===== src/rtl/reg_read_bypass_stage_pkg.sv =====
// Shared physical-register path types and default widths for the register-read stage.
package BasicTypes;

   localparam int unsigned PREG_NUM_BITS  = 7;
   localparam int unsigned DATA_WIDTH     = 32;
   localparam int unsigned PREG_DATA_BITS = DATA_WIDTH + 1;

   typedef logic [PREG_NUM_BITS-1:0] PRegNumPath;

   // Operand word as carried on every register-file and writeback data path.
   typedef struct packed {
      logic                  valid;
      logic [DATA_WIDTH-1:0] data;
   } PRegDataPath;

endpackage


===== src/rtl/reg_read_bypass_stage_operand_select.sv =====
// Single-operand bypass mux: the lowest-index writeback hitting the source register
// wins over register-file data; register 0 never matches.
module bypass_operand_select
   import BasicTypes::*;
#(
   parameter int unsigned WB_NUM    = 3,
   parameter int unsigned PREG_BITS = PREG_NUM_BITS,
   parameter int unsigned DATA_BITS = DATA_WIDTH
) (
   input  logic [PREG_BITS-1:0]            src_reg_num_i,
   input  logic [DATA_BITS:0]              rf_data_i,
   input  logic [WB_NUM-1:0]               wb_we_i,
   input  logic [WB_NUM*PREG_BITS-1:0]     wb_reg_num_i,
   input  logic [WB_NUM*(DATA_BITS+1)-1:0] wb_data_i,
   output logic [DATA_BITS:0]              sel_data_c_o
);

   localparam int unsigned WORD_BITS = DATA_BITS + 1;

   logic hit;

   // Priority scan from port 0 upward; the first hit locks the selection.
   always_comb begin
      sel_data_c_o = rf_data_i;
      hit          = 1'b0;
      for (int k = 0; k < int'(WB_NUM); k++) begin
         if (!hit && wb_we_i[k] && (src_reg_num_i != '0) &&
             (wb_reg_num_i[k*PREG_BITS +: PREG_BITS] == src_reg_num_i)) begin
            sel_data_c_o = wb_data_i[k*WORD_BITS +: WORD_BITS];
            hit          = 1'b1;
         end
      end
   end

endmodule


===== src/rtl/reg_read_bypass_stage.sv =====
// Register-read stage: bypasses same-cycle writebacks into source operands and registers
// them for execute. Define RSD_REG_READ_STALL_SNOOP_EN to keep held operands current during stall.
module reg_read_bypass_stage
   import BasicTypes::*;
#(
   parameter int unsigned LANE_NUM  = 2,
   parameter int unsigned WB_NUM    = 3,
   parameter int unsigned PREG_BITS = PREG_NUM_BITS,
   parameter int unsigned DATA_BITS = DATA_WIDTH
) (
   input  logic                              clk,
   input  logic                              rst,
   input  logic                              flush,
   input  logic                              stall,
   input  logic [LANE_NUM-1:0]               inValid,
   input  logic [LANE_NUM*PREG_BITS-1:0]     inSrcRegNumA,
   input  logic [LANE_NUM*PREG_BITS-1:0]     inSrcRegNumB,
   output logic [LANE_NUM*PREG_BITS-1:0]     rfRegNumA,
   output logic [LANE_NUM*PREG_BITS-1:0]     rfRegNumB,
   input  logic [LANE_NUM*(DATA_BITS+1)-1:0] rfDataA,
   input  logic [LANE_NUM*(DATA_BITS+1)-1:0] rfDataB,
   input  logic [WB_NUM-1:0]                 wbWE,
   input  logic [WB_NUM*PREG_BITS-1:0]       wbRegNum,
   input  logic [WB_NUM*(DATA_BITS+1)-1:0]   wbData,
   output logic [LANE_NUM-1:0]               outValid,
   output logic [LANE_NUM*PREG_BITS-1:0]     outSrcRegNumA,
   output logic [LANE_NUM*PREG_BITS-1:0]     outSrcRegNumB,
   output logic [LANE_NUM*(DATA_BITS+1)-1:0] outDataA,
   output logic [LANE_NUM*(DATA_BITS+1)-1:0] outDataB
);

   localparam int unsigned WORD_BITS = DATA_BITS + 1;
   localparam int unsigned REG_W     = LANE_NUM * PREG_BITS;
   localparam int unsigned DAT_W     = LANE_NUM * WORD_BITS;

   logic [LANE_NUM-1:0] valid_q,  valid_d;
   logic [REG_W-1:0]    src_a_q,  src_a_d;
   logic [REG_W-1:0]    src_b_q,  src_b_d;
   logic [DAT_W-1:0]    data_a_q, data_a_d;
   logic [DAT_W-1:0]    data_b_q, data_b_d;
   logic [DAT_W-1:0]    sel_a_c,  sel_b_c;

   assign rfRegNumA = inSrcRegNumA;
   assign rfRegNumB = inSrcRegNumB;

   for (genvar l = 0; l < LANE_NUM; l++) begin : g_lane
      bypass_operand_select #(
         .WB_NUM    (WB_NUM),
         .PREG_BITS (PREG_BITS),
         .DATA_BITS (DATA_BITS)
      ) u_sel_a (
         .src_reg_num_i (inSrcRegNumA[l*PREG_BITS +: PREG_BITS]),
         .rf_data_i     (rfDataA[l*WORD_BITS +: WORD_BITS]),
         .wb_we_i       (wbWE),
         .wb_reg_num_i  (wbRegNum),
         .wb_data_i     (wbData),
         .sel_data_c_o  (sel_a_c[l*WORD_BITS +: WORD_BITS])
      );

      bypass_operand_select #(
         .WB_NUM    (WB_NUM),
         .PREG_BITS (PREG_BITS),
         .DATA_BITS (DATA_BITS)
      ) u_sel_b (
         .src_reg_num_i (inSrcRegNumB[l*PREG_BITS +: PREG_BITS]),
         .rf_data_i     (rfDataB[l*WORD_BITS +: WORD_BITS]),
         .wb_we_i       (wbWE),
         .wb_reg_num_i  (wbRegNum),
         .wb_data_i     (wbData),
         .sel_data_c_o  (sel_b_c[l*WORD_BITS +: WORD_BITS])
      );
   end

`ifdef RSD_REG_READ_STALL_SNOOP_EN
   logic [DAT_W-1:0] snp_a_c, snp_b_c;

   // Snoop muxes compare writebacks against the held source numbers, falling back to held data.
   for (genvar l = 0; l < LANE_NUM; l++) begin : g_snoop
      bypass_operand_select #(
         .WB_NUM    (WB_NUM),
         .PREG_BITS (PREG_BITS),
         .DATA_BITS (DATA_BITS)
      ) u_snp_a (
         .src_reg_num_i (src_a_q[l*PREG_BITS +: PREG_BITS]),
         .rf_data_i     (data_a_q[l*WORD_BITS +: WORD_BITS]),
         .wb_we_i       (wbWE),
         .wb_reg_num_i  (wbRegNum),
         .wb_data_i     (wbData),
         .sel_data_c_o  (snp_a_c[l*WORD_BITS +: WORD_BITS])
      );

      bypass_operand_select #(
         .WB_NUM    (WB_NUM),
         .PREG_BITS (PREG_BITS),
         .DATA_BITS (DATA_BITS)
      ) u_snp_b (
         .src_reg_num_i (src_b_q[l*PREG_BITS +: PREG_BITS]),
         .rf_data_i     (data_b_q[l*WORD_BITS +: WORD_BITS]),
         .wb_we_i       (wbWE),
         .wb_reg_num_i  (wbRegNum),
         .wb_data_i     (wbData),
         .sel_data_c_o  (snp_b_c[l*WORD_BITS +: WORD_BITS])
      );
   end
`endif

   // Load on advance, hold on stall; flush only needs to kill the valid bits.
   always_comb begin
      valid_d  = valid_q;
      src_a_d  = src_a_q;
      src_b_d  = src_b_q;
      data_a_d = data_a_q;
      data_b_d = data_b_q;
      if (!stall) begin
         valid_d  = inValid;
         src_a_d  = inSrcRegNumA;
         src_b_d  = inSrcRegNumB;
         data_a_d = sel_a_c;
         data_b_d = sel_b_c;
      end
`ifdef RSD_REG_READ_STALL_SNOOP_EN
      else begin
         data_a_d = snp_a_c;
         data_b_d = snp_b_c;
      end
`endif
      if (flush) begin
         valid_d = '0;
      end
   end

   always_ff @(posedge clk or posedge rst) begin
      if (rst) begin
         valid_q  <= '0;
         src_a_q  <= '0;
         src_b_q  <= '0;
         data_a_q <= '0;
         data_b_q <= '0;
      end else begin
         valid_q  <= valid_d;
         src_a_q  <= src_a_d;
         src_b_q  <= src_b_d;
         data_a_q <= data_a_d;
         data_b_q <= data_b_d;
      end
   end

   assign outValid      = valid_q;
   assign outSrcRegNumA = src_a_q;
   assign outSrcRegNumB = src_b_q;
   assign outDataA      = data_a_q;
   assign outDataB      = data_b_q;

endmodule


===== config.mk =====
export PLATFORM = asap7
export DESIGN_NAME = reg_read_bypass_stage
export DESIGN_NICKNAME = d
export VERILOG_FILES = /design/src/rtl/reg_read_bypass_stage_pkg.sv /design/src/rtl/reg_read_bypass_stage_operand_select.sv /design/src/rtl/reg_read_bypass_stage.sv
export SDC_FILE = /design/constraint.sdc
export NUM_CORES = 1
export LEC_CHECK = 0
export BUFFER_PORTS_ARGS = -buffer_cell BUFx2_ASAP7_75t_R
export CAP_MARGIN = 30
export CORE_ASPECT_RATIO = 1.2
export CORE_MARGIN = 1
export CORE_UTILIZATION = 59
export CORNER = TC
export DETAILED_ROUTE_END_ITERATION = 10
export GPL_TIMING_DRIVEN = 0
export PLACE_DENSITY = 0.89
export SYNTH_ARGS = -nofsm -noshare
export SYNTH_HDL_FRONTEND = slang
export SYNTH_SLANG_ARGS = --single-unit

===== constraint.sdc =====
# times in ps, capacitances in fF
create_clock -name clk -period 1000 [get_ports clk]
set_input_delay 200 -clock clk [delete_from_list [all_inputs] [get_ports clk]]
set_output_delay 200 -clock clk [all_outputs]
set_load 2 [all_outputs]

## After elaboration in Yosys (flattened, before gate mapping)

Index checks and enable logic that the tools add are counted.

| cells by class | value |
|---|---|
| mux-type cells | 22 |
| reductions and logical operators | 44 |
| eq/ne operators | 13 |

Operators with widths:

| operator | count |
|---|---|
| two-way mux 33 bit | 12 |
| equality test 7 bit | 12 |
| logical AND 1 bit | 32 |
| nonzero test 7 bit | 4 |
| zero test 1 bit | 8 |
| two-way mux 1 bit | 8 |
| two-way mux 2 bit | 2 |
| inequality test 2 bit (second input constant) | 1 |

| storage, ports and cells | value |
|---|---|
| bits of input ports | 289 |
| logic and storage cells | 84 |
| register bits after elaboration | 162 |

## Longest topological paths before layout

Gate-level depths: netlist of the first run.

| depth | value |
|---|---|
| depth after elaboration | 14 |
| gate-level depth with buffers | 9 |

## Modules after synthesis

Synthesis of the first run repeated with hierarchy kept, for this count alone.

| second synthesis, totals | value |
|---|---|
| cells, all modules | 1566 |
| area total of the unflattened synthesis | 209.908 µm² |

By module, submodules not included:

| module | cells each | area an instance (µm²) | instances |
|---|---|---|---|
| reg_read_bypass_stage | 716 | 102.993 | 1 |
| bypass_operand_select (g_lane[0].u_sel_b ...) | 205 | 26.565 | 3 |
| bypass_operand_select (g_lane[0].u_sel_a) | 235 | 27.221 | 1 |

## Worst setup path after synthesis of the first run

Ideal clock, no wire load.

| path | value |
|---|---|
| path type | input to register |
| start | input port wbRegNum[10] |
| end | register data_b_q[34] (netlist: outDataB[34]) |
| buffers on the path | 3 |
| data arrival time | 470.9 ps |
| library setup time | 27.6 ps |
| stages on the path | 9 |
| slack | 501.5 ps |
| path through | BUFx2 > XOR2x2 > OR4x2 > OR3x1 > BUFx3 > AND5x2 > BUFx6f > AO221x1 > AOI22x1 |

| between the ends | value |
|---|---|
| longest elaborated chain between the ends | 8 |
| elaborated cells between the ends (all ways) | 9 |
| classes of those cells | eq/ne (1); mux (3); reduce/logical (5) |

RTL lines:

| element | RTL line | text |
|---|---|---|
| from (decl) | reg_read_bypass_stage.sv:23 | `input logic [WB_NUM*PREG_BITS-1:0] wbRegNum,` |
| equality test 7 bit * | reg_read_bypass_stage_operand_select.sv:28 | `(wb_reg_num_i[k*PREG_BITS +: PREG_BITS] == src_reg_num_i)) begin` |
| logical AND 1 bit * | reg_read_bypass_stage_operand_select.sv:27 | `if (!hit && wb_we_i[k] && (src_reg_num_i != '0) &&` |
| two-way mux 1 bit | reg_read_bypass_stage_operand_select.sv:27 |  |
| zero test 1 bit | reg_read_bypass_stage_operand_select.sv:27 |  |
| logical AND 1 bit (3 in series) | reg_read_bypass_stage_operand_select.sv:27 |  |
| two-way mux 33 bit * | reg_read_bypass_stage_operand_select.sv:27 |  |
| to (signal assigned) | reg_read_bypass_stage.sv:144 | `data_b_q <= data_b_d;` |
| to (decl) | reg_read_bypass_stage.sv:40 | `logic [DAT_W-1:0] data_b_q, data_b_d;` |

Every way passes the cells marked *; elsewhere a longest branch is shown, timed or not.
A chain may end at the register's enable or synchronous reset.

## Worst setup path in the final report of the first run

| path | value |
|---|---|
| start | input port inSrcRegNumA[2] |
| end | register data_a_q[32] (netlist: outDataA[32]) |

| between the ends | value |
|---|---|
| longest elaborated chain between the ends | 14 |
| elaborated cells between the ends (all ways) | 19 |
| classes of those cells | eq/ne (3); mux (5); reduce/logical (11) |

RTL lines:

| element | RTL line | text |
|---|---|---|
| from (decl) | reg_read_bypass_stage.sv:16 | `input logic [LANE_NUM*PREG_BITS-1:0] inSrcRegNumA,` |
| nonzero test 7 bit | reg_read_bypass_stage_operand_select.sv:27 |  |
| logical AND 1 bit (2 in series) | reg_read_bypass_stage_operand_select.sv:27 |  |
| two-way mux 1 bit | reg_read_bypass_stage_operand_select.sv:27 |  |
| zero test 1 bit | reg_read_bypass_stage_operand_select.sv:27 |  |
| logical AND 1 bit (3 in series) | reg_read_bypass_stage_operand_select.sv:27 |  |
| two-way mux 1 bit | reg_read_bypass_stage_operand_select.sv:27 |  |
| zero test 1 bit | reg_read_bypass_stage_operand_select.sv:27 |  |
| logical AND 1 bit (3 in series) | reg_read_bypass_stage_operand_select.sv:27 |  |
| two-way mux 33 bit * | reg_read_bypass_stage_operand_select.sv:27 |  |
| to (signal assigned) | reg_read_bypass_stage.sv:143 | `data_a_q <= data_a_d;` |
| to (decl) | reg_read_bypass_stage.sv:39 | `logic [DAT_W-1:0] data_a_q, data_a_d;` |

Marks and branches as above.

==> results of run 1 <==
==> stage by stage <==
stage / setup slack, ps / cells
2_1_floorplan: 359 / 1736
3_3_place_gp: 206 / 2348
3_5_place_dp: 447 / 2351
4_1_cts: 527 / 2382
5_1_grt: 525 / 2382
6_report: 518 / 2382
==> power groups by stage <==
stage	logic (mW)	registers (mW)	clock network, mW
finish	0.199	0.188	0.163
detailed placement	0.195	0.191	0
CTS	0.196	0.188	0.161
floorplan	0.124	0.191	0
global placement	0.191	0.193	0
global route	0.204	0.188	0.167
==> cell families after synthesis <==
| logic type | Yosys count | synth area share |
|---|---|---|
| other | 1 | 0.000210 |
| AND/OR/NAND/NOR | 386 | 0.175 |
| AO/OA/AOI/OAI | 537 | 0.353 |
| buffers and inverters | 404 | 0.113 |
| XOR/XNOR | 85 | 0.0653 |
| flip-flops | 162 | 0.294 |
==> per-layer routing <==
layer	track usage	wire length (um)	vias to the layer above
M1	-	-	6786
M2	0.412	1960	10600
M3	0.432	3660	2940
M4	0.110	1660	632
M5	0.102	656	16
M6	0.000145	12	2
M7	0.00143	5	-
==> worst reg2reg max path: cells and delay by family (launching register included) <==
family,cells,stage delay (ps)
buf+inv,1,19
flops,1,58
compound gates,2,57
==> registers in the layout, indices dropped and copies added (netlist names) <==
register	count
outSrcRegNumB	14
outSrcRegNumA	14
outDataA	66
outDataB	66
outValid	2
==> cells in the mapped netlist (6+ instances only) <==
cell | count | area (um^2)
NOR3x1 | 6 | 0.962
OR3x1 | 40 | 3.50
AND4x1 | 41 | 4.18
AO32x1 | 30 | 3.50
OR4x1 | 28 | 2.86
AND3x1 | 34 | 2.97
AO31x2 | 34 | 7.93
AOI22x1 | 33 | 4.81
DFFASRHQNx1 | 162 | 61.4
BUFx2 | 161 | 11.7
OA22x2 | 38 | 5.54
AND2x2 | 98 | 8.57
AO221x1 | 98 | 14.3
AOI21x1 | 40 | 4.67
OA21x2 | 63 | 6.43
OA31x2 | 31 | 6.78
AND5x1 | 9 | 1.05
BUFx3 | 16 | 1.40
OA222x2 | 29 | 5.07
XNOR2x2 | 58 | 9.30
OA211x2 | 24 | 2.80
OR2x2 | 13 | 1.14
XOR2x2 | 27 | 4.33
AO21x1 | 96 | 8.40
NAND2x1 | 106 | 9.27
INVx1 | 222 | 9.71
==> worst min-delay path by stage <==
stage | from | endpoint | slack [ps]
after floorplan | outDataB[24] | outDataB[24] | 54
after global placement | outDataB[24] | outDataB[24] | 56
after detailed placement | outDataB[29] | outDataB[29] | 57
after CTS | outDataB[29] | outDataB[29] | 56
after global routing | outDataB[29] | outDataB[29] | 58
final | outDataB[59] | outDataB[59] | 57
==> area by class of cell <==
class	count	area share
multi-input cells	1008	0.476
tie cells	162	0.0273
inverters	222	0.0376
clock inverters	8	0.00253
repair buffers	465	0.134
well taps	150	0.0168
plain buffers	182	0.0533
flip-flops and latches	162	0.237
clock buffers	23	0.0156
==> results.json, run 1 <==
{
  "synthArstFlopShare": 1.00,
  "arrival_ps": 548,
  "post_dp_cell_area_um2": 255,
  "crit_required_ps": 1067,
  "die_width_um": 19.2,
  "clkPwrFrac": 0.296,
  "viasPerCell": 8.81,
  "path_depth": 9,
  "crit_fanout": 10,
  "initial_core_util": 0.602,
  "fp.dieH_um": 22.6,
  "max_freq_mhz": 2080,
  "rsz0062_at_grt": "no",
  "vias": 21000,
  "leakage_nw": 189,
  "dp_hpwl_um": 6330,
  "numCtsBuffers": 17,
  "p_sw_frac": 0.348,
  "rows": 75,
  "fillers": 1840,
  "fin_crit_sh": 0.482,
  "seqPwrFrac": 0.342,
  "reg2regPathDepth": 3,
  "mostFrequentLayoutCells": "BUFx2 (627), INVx1 (221), DFFASRHQNx1 (162), TIEHIx1 (162), NAND2x1 (106)",
  "insertion_delay_ps": 92,
  "fin_crit_ps": 482,
  "slowest_delay_ps": 59,
  "whs_path_depth": 1,
  "finalWirelength_um": 7950,
  "grtUsageTotal": 0.214,
  "cts_resized": 0,
  "comb_power_share": 0.362,
  "yosys_warnings": 1,
  "drive_gt1_frac": 0.496,
  "syn-instance-count": 1575,
  "powerDensity_mw_per_mm2": 2110,
  "multi_input_comb_area_um2": 124,
  "io_buffer_count": 462,
  "ys_seq_area_frac": 0.294,
  "critPathCaptureType": "register",
  "htree_levels": 4,
  "critPathBufInv": 3,
  "grt_max_degree": 46,
  "setup_viol": 0,
  "ant_nets": 0,
  "maxCapViolations": 0,
  "critical-path-top-delay-family": "simple AND/OR/NAND/NOR gates",
  "routabilityCongestion": 0.690,
  "seq_area_um2": 61.4,
  "diodes": 0,
  "drt_pass1_iterations": 4,
  "clock-sinks": 162,
  "drv_slew": 0,
  "status": "completed",
  "power_uw": 549,
  "final_common_cell": "BUFx2",
  "areaGrowthSynthToFinish_pct": 24.5,
  "path_class": "input pin to register",
  "clk_pin_slew_ps": 17,
  "crit_path_end": "outDataA[32]",
  "skew_ps": 0,
  "routedWlPerCell_um": 3.34,
  "tritoncts": "done",
  "grt_pass1_wl_um": 11100,
  "post-cts-setup-buffers": 0,
  "power.internal_uw": 358,
  "irDropWorstVdd_uv": 1030,
  "syn_area_um2": 209,
  "fin_nets": 2509,
  "yosysUniqueCellTypes": 43,
  "worst_hold_slack_ps": 57.1,
  "start_kind": "input pin",
  "grt_overflow": 0,
  "tns_ps": 0,
  "worst_pin_slew_ps": 122,
  "syn_avg_cell_area_um2": 0.132,
  "hold_violations": 0,
  "core_um2": 347,
  "timing.critical_path.from": "inSrcRegNumA[2]",
  "max_slew_margin": 0.620,
  "drc_errors": 0,
  "crit_chain": "BUFx2, XNOR2x2, AND4x1, NAND2x1, BUFx2, NAND3x1, BUFx3, AND4x1, OA22x2",
  "cp_slowest_cell": "NAND3x1",
  "rr_endpoint": "outDataA[57]",
  "io_pins": 479,
  "final_core_util": 0.749,
  "drt_iter0_markers": 734,
  "hold_buffers": 0,
  "die_area_um2": 433,
  "grt_pass1_vias": 18900,
  "fin_area_um2": 260,
  "synth_ff_type": "DFFASRHQNx1",
  "r2r_setup_slack_ps": 851,
  "hold_class": "register to register",
  "p_switching_uw": 191,
  "ys_ff_latch": 162,
  "cts_max_path_buffers": 2,
  "root_buffer": "BUFx4",
  "crit-reg2reg-launch": "outDataA[57]"
}
Note: power is estimated with default switching activity, not from simulation.
==> run 2, diff against run 1 <==
Settings changed: CORE_UTILIZATION 59 to 49, PLACE_DENSITY 0.89 to 0.8.
Clock period 1000 ps to 435 ps, I/O delays scaled along.
==> run 2 against run 1 <==
  * Wire length up 3.6%
  * Via count down 2.9%
  * Sequential cell count unchanged
  * Power rose to 2.6 times the previous value
  * Register-to-register slack worse by 560 ps
  * Die area up 18%
  * Non-clock buffer count down 1
  * Sequential share of layout area down 0.23 points
  * Sequential power up 130%
  * Clock skew unchanged
  * Combinational power up 130%
  * Cell count up 0.67%
  * Largest cell class unchanged
==> results.json, run 2 (synthesis results as in run 1) <==
{
  "fp.dieH_um": 24.6,
  "cp_slowest_cell": "NAND3x1",
  "crit_fanout": 10,
  "mostFrequentLayoutCells": "BUFx2 (625), INVx1 (221), DFFASRHQNx1 (162), TIEHIx1 (162), NAND2x1 (106)",
  "wl_m3_um": 3810,
  "grt_max_degree": 61,
  "final_common_cell": "BUFx2",
  "ant_nets": 0,
  "hold_buffers": 0,
  "htree_levels": 4,
  "die_width_um": 20.8,
  "critPathCaptureType": "register",
  "grt_pass1_wl_um": 11400,
  "path_class": "input pin to register",
  "drv_slew": 0,
  "setup_ws_ps": 55.7,
  "grt_overflow": 0,
  "maxCapViolations": 0,
  "m2_length_um": 2370,
  "cts_max_path_buffers": 2,
  "tritoncts": "done",
  "clock-sinks": 162,
  "viasPerCell": 8.50,
  "skew_ps": 0,
  "max_freq_mhz": 2640,
  "setup_viol": 0,
  "hold_class": "input pin to register",
  "final_core_util": 0.623,
  "vias": 20400,
  "grt_pass1_vias": 18400,
  "fin_crit_sh": 0.872,
  "dp.cells": 2366,
  "routedWlPerCell_um": 3.44,
  "root_buffer": "BUFx8",
  "routabilityCongestion": 0.666,
  "pre_cts_ws_ps": -8.70,
  "clk_pin_slew_ps": 13,
  "hold_violations": 0,
  "io_buffer_count": 462,
  "leakage_nw": 193,
  "fillers": 2332,
  "numCtsBuffers": 17,
  "rows": 83,
  "drc_errors": 0,
  "multi_input_comb_area_um2": 124,
  "crit_chain": "BUFx2, XNOR2x2, AND4x1, NAND2x1, BUFx2, NAND3x1, BUFx3, AND4x1, OA22x2",
  "seq_area_um2": 61.4,
  "io_pins": 479,
  "areaGrowthSynthToFinish_pct": 25.7,
  "finalWirelength_um": 8240,
  "core_um2": 421,
  "max_slew_margin": 0.482,
  "drt_pass1_iterations": 5,
  "fin_crit_ps": 379,
  "grtUsageTotal": 0.188,
  "fin_nets": 2508,
  "dp_hpwl_um": 6530,
  "final_cells": 2398,
  "status": "completed",
  "insertion_delay_ps": 83,
  "arrival_ps": 435,
  "rsz0062_at_grt": "no",
  "cts_resized": 0,
  "crit_required_ps": 491,
  "tns_ps": 0,
  "worst_pin_slew_ps": 166,
  "post-cts-setup-buffers": 0,
  "irDropWorstVdd_uv": 3390,
  "start_kind": "input pin",
  "initial_core_util": 0.495,
  "slowest_delay_ps": 58,
  "power_mw": 1.41,
  "drive_gt1_frac": 0.496,
  "wl_m4_um": 1490,
  "diodes": 0,
  "die_area_um2": 513,
  "drt_iter0_markers": 648,
  "powerDensity_mw_per_mm2": 5370
}
run 2: power by group:
group / switching, mW / internal, mW
registers: 0.0215 / 0.411
logic: 0.238 / 0.217
clock network: 0.201 / 0.318
run 2: final timing paths:
check | slack, ps | cells past startpoint | to | start
min reg2reg | 57 | 1 | outDataB[24] | outDataB[24]
min in group asynchronous | 19 | 2 | outDataB[41] | rst
max in group asynchronous | 280 | 3 | outDataB[26] | rst
max reg2reg | 287 | 3 | outDataA[57] | outDataA[57]
max | 56 | 9 | outDataA[7] | inSrcRegNumA[2]
min | 15 | 2 | outValid[1] | flush
run 2: cell type report:
type / count / area share
buffer: 182 / 0.0528
clock buffer: 25 / 0.0249
clock inverter: 7 / 0.00211
inverter: 222 / 0.0373
multi-input combinational: 1008 / 0.471
sequential: 162 / 0.234
tap: 166 / 0.0185
tie: 162 / 0.0270
timing repair buffer: 464 / 0.132
run 2: critical path: cells and delay by family:
kind | cells | cell delay [ps]
and+or+nand+nor | 4 | 168
xor gates and xnor gates | 1 | 33
buffers and inverters | 3 | 112
AOI/OAI and AO/OA | 1 | 23
run 2: routing by layer:
layer | vias up | global-route usage | share of wire
M6 | 0 | 0.00171 | 0.0016
M1 | 6785 | - | -
M4 | 416 | 0.0908 | 0.18
M3 | 2452 | 0.372 | 0.46
M2 | 10700 | 0.382 | 0.29
M7 | - | 0 | 0
M5 | 12 | 0.0816 | 0.067
run 2: metrics by stage:
stage	hold WS, ps	cell area [um^2]
3_3_place_gp	56.0	254
3_5_place_dp	56.8	255
2_1_floorplan	54.0	216
5_1_grt	10.9	262
6_report	15.0	262
4_1_cts	7.29	262
==> run 3, diff against run 2 <==
Settings changed: CELL_PAD_IN_SITES_DETAIL_PLACEMENT set to 1, CELL_PAD_IN_SITES_GLOBAL_PLACEMENT set to 1, CORE_UTILIZATION 49 to 38, PLACE_DENSITY 0.8 to unset, PLACE_DENSITY_LB_ADDON set to 0.1.
==> run 3 against run 2 <==
  * Design area is 0.40% higher
  * Cell count is 0.92% higher
  * Die area increased by 26%
  * Maximum frequency grew 1.6%
  * Sequential share of layout area shrank 0.093 points
  * Clock skew did not move
  * Core utilization shrank 14 points
  * Register-to-register slack got worse by 3 ps
  * Power is 1.9% higher
  * Sequential cell count unchanged
  * Via count is 1.1% higher
  * Combinational power rose by 1%
  * Critical endpoint is now outDataA[10]
==> results.json, run 3 (synthesis results as in run 1) <==
{
  "final_core_util": 0.486,
  "fin_crit_sh": 0.858,
  "final_common_cell": "BUFx2",
  "setup_viol": 0,
  "crit_fanout": 10,
  "drc_errors": 0,
  "post_dp_cell_area_um2": 256,
  "rows": 94,
  "numCtsBuffers": 17,
  "htree_levels": 4,
  "grt_pass1_wl_um": 12700,
  "start_kind": "input pin",
  "diodes": 0,
  "io_buffer_count": 462,
  "grt_overflow": 0,
  "routedWlPerCell_um": 3.85,
  "fin_crit_ps": 373,
  "skew_ps": 0,
  "dp.cells": 2388,
  "ant_nets": 0,
  "root_buffer": "BUFx8",
  "maxCapViolations": 0,
  "whs_path_depth": 2,
  "vias": 20600,
  "reg2regPathDepth": 3,
  "routabilityCongestion": 0.616,
  "grtUsageTotal": 0.168,
  "fin_nets": 2508,
  "clk_pin_slew_ps": 14,
  "wl_m3_um": 4490,
  "m2_length_um": 3170,
  "drt_pass1_iterations": 4,
  "drv_slew": 0,
  "insertion_delay_ps": 82,
  "die_width_um": 23.4,
  "finalWirelength_um": 9330,
  "areaGrowthSynthToFinish_pct": 26.2,
  "io_pins": 479,
  "viasPerCell": 8.51,
  "post-cts-setup-buffers": 0,
  "clock-sinks": 162,
  "crit_required_ps": 493,
  "tritoncts": "done",
  "seq_area_um2": 61.4,
  "grt_max_degree": 63,
  "fp.dieH_um": 27.7,
  "drive_gt1_frac": 0.496,
  "irDropWorstVdd_uv": 3190,
  "cts_resized": 0,
  "hold_violations": 0,
  "fin_area_um2": 263,
  "worst_pin_slew_ps": 179,
  "cts_max_path_buffers": 2,
  "hold_class": "input pin to register",
  "fillers": 3812,
  "final_cells": 2420,
  "status": "completed",
  "crit_chain": "BUFx2, XNOR2x2, AND4x1, NAND2x1, BUFx2, NAND3x1, BUFx3, AND4x1, OA22x2",
  "max_freq_mhz": 2680,
  "slowest_delay_ps": 53,
  "die_area_um2": 647,
  "critPathCaptureType": "register",
  "hold_buffers": 0,
  "powerDensity_mw_per_mm2": 5450,
  "rsz0062_at_grt": "no",
  "dp_hpwl_um": 7370,
  "grt_pass1_vias": 18500,
  "multi_input_comb_area_um2": 124,
  "core_um2": 541,
  "wl_m4_um": 1160,
  "leakage_nw": 193,
  "mostFrequentLayoutCells": "BUFx2 (624), INVx1 (221), DFFASRHQNx1 (162), TIEHIx1 (162), NAND2x1 (106)",
  "max_slew_margin": 0.442,
  "initial_core_util": 0.385,
  "path_class": "input pin to register",
  "drt_iter0_markers": 498,
  "cp_slowest_cell": "NAND3x1",
  "arrival_ps": 431
}
## run 3: per-stage QoR
stage	total power, mW	hold WS (ps)	setup slack (ps)	setup TNS [ps]
floorplan	0.721	54.0	49.5	0
global placement	0.893	56.3	-3.07	-36.3
detailed placement	0.897	57.0	-6.40	-86.7
CTS	1.43	9.88	73.6	0
global route	1.47	9.96	61.1	0
finish	1.43	14.0	61.8	0
## run 3: routing by layer
layer	GRT usage	part of all wire	up-vias
M3	0.346	0.48	1839
M1	-	-	6785
M6	0	0	0
M2	0.347	0.34	11600
M4	0.0678	0.12	361
M5	0.0586	0.055	2
M7	0	0	-
## run 3: worst paths after layout
check                                 from           end  slack [ps]
max                        inSrcRegNumA[2]  outDataA[10]          62
min                                  flush   outValid[0]          14
max reg2reg                   outDataA[51]  outDataA[51]         284
min reg2reg                   outDataB[49]  outDataB[49]          57
max in group asynchronous              rst  outDataB[23]         285
min in group asynchronous              rst   outDataB[6]          18
## run 3: cell type report
type / count / area share
plain buffers: 182 / 0.0526
clock buffers: 24 / 0.0248
clock inverters: 8 / 0.00371
inverters: 222 / 0.0371
multi-input cells: 1008 / 0.470
flip-flops and latches: 162 / 0.233
well taps: 188 / 0.0208
tie cells: 162 / 0.0269
repair buffers: 464 / 0.131
## run 3: worst max-delay path, delay by kind of cell
family                    cells  cell delay [ps]
buffers and inverters         3              113
and+or+nand+nor               4              170
xor gates and xnor gates      1               33
AOI/OAI and AO/OA             1               23
## run 3: where the power goes
group | internal [mW] | leakage [nW] | switching, mW | total [mW]
Combinational | 0.217 | 153 | 0.244 | 0.461
Sequential | 0.411 | 29.3 | 0.0211 | 0.432
Clock | 0.324 | 11.1 | 0.217 | 0.540
Total | 0.952 | 193 | 0.482 | 1.43
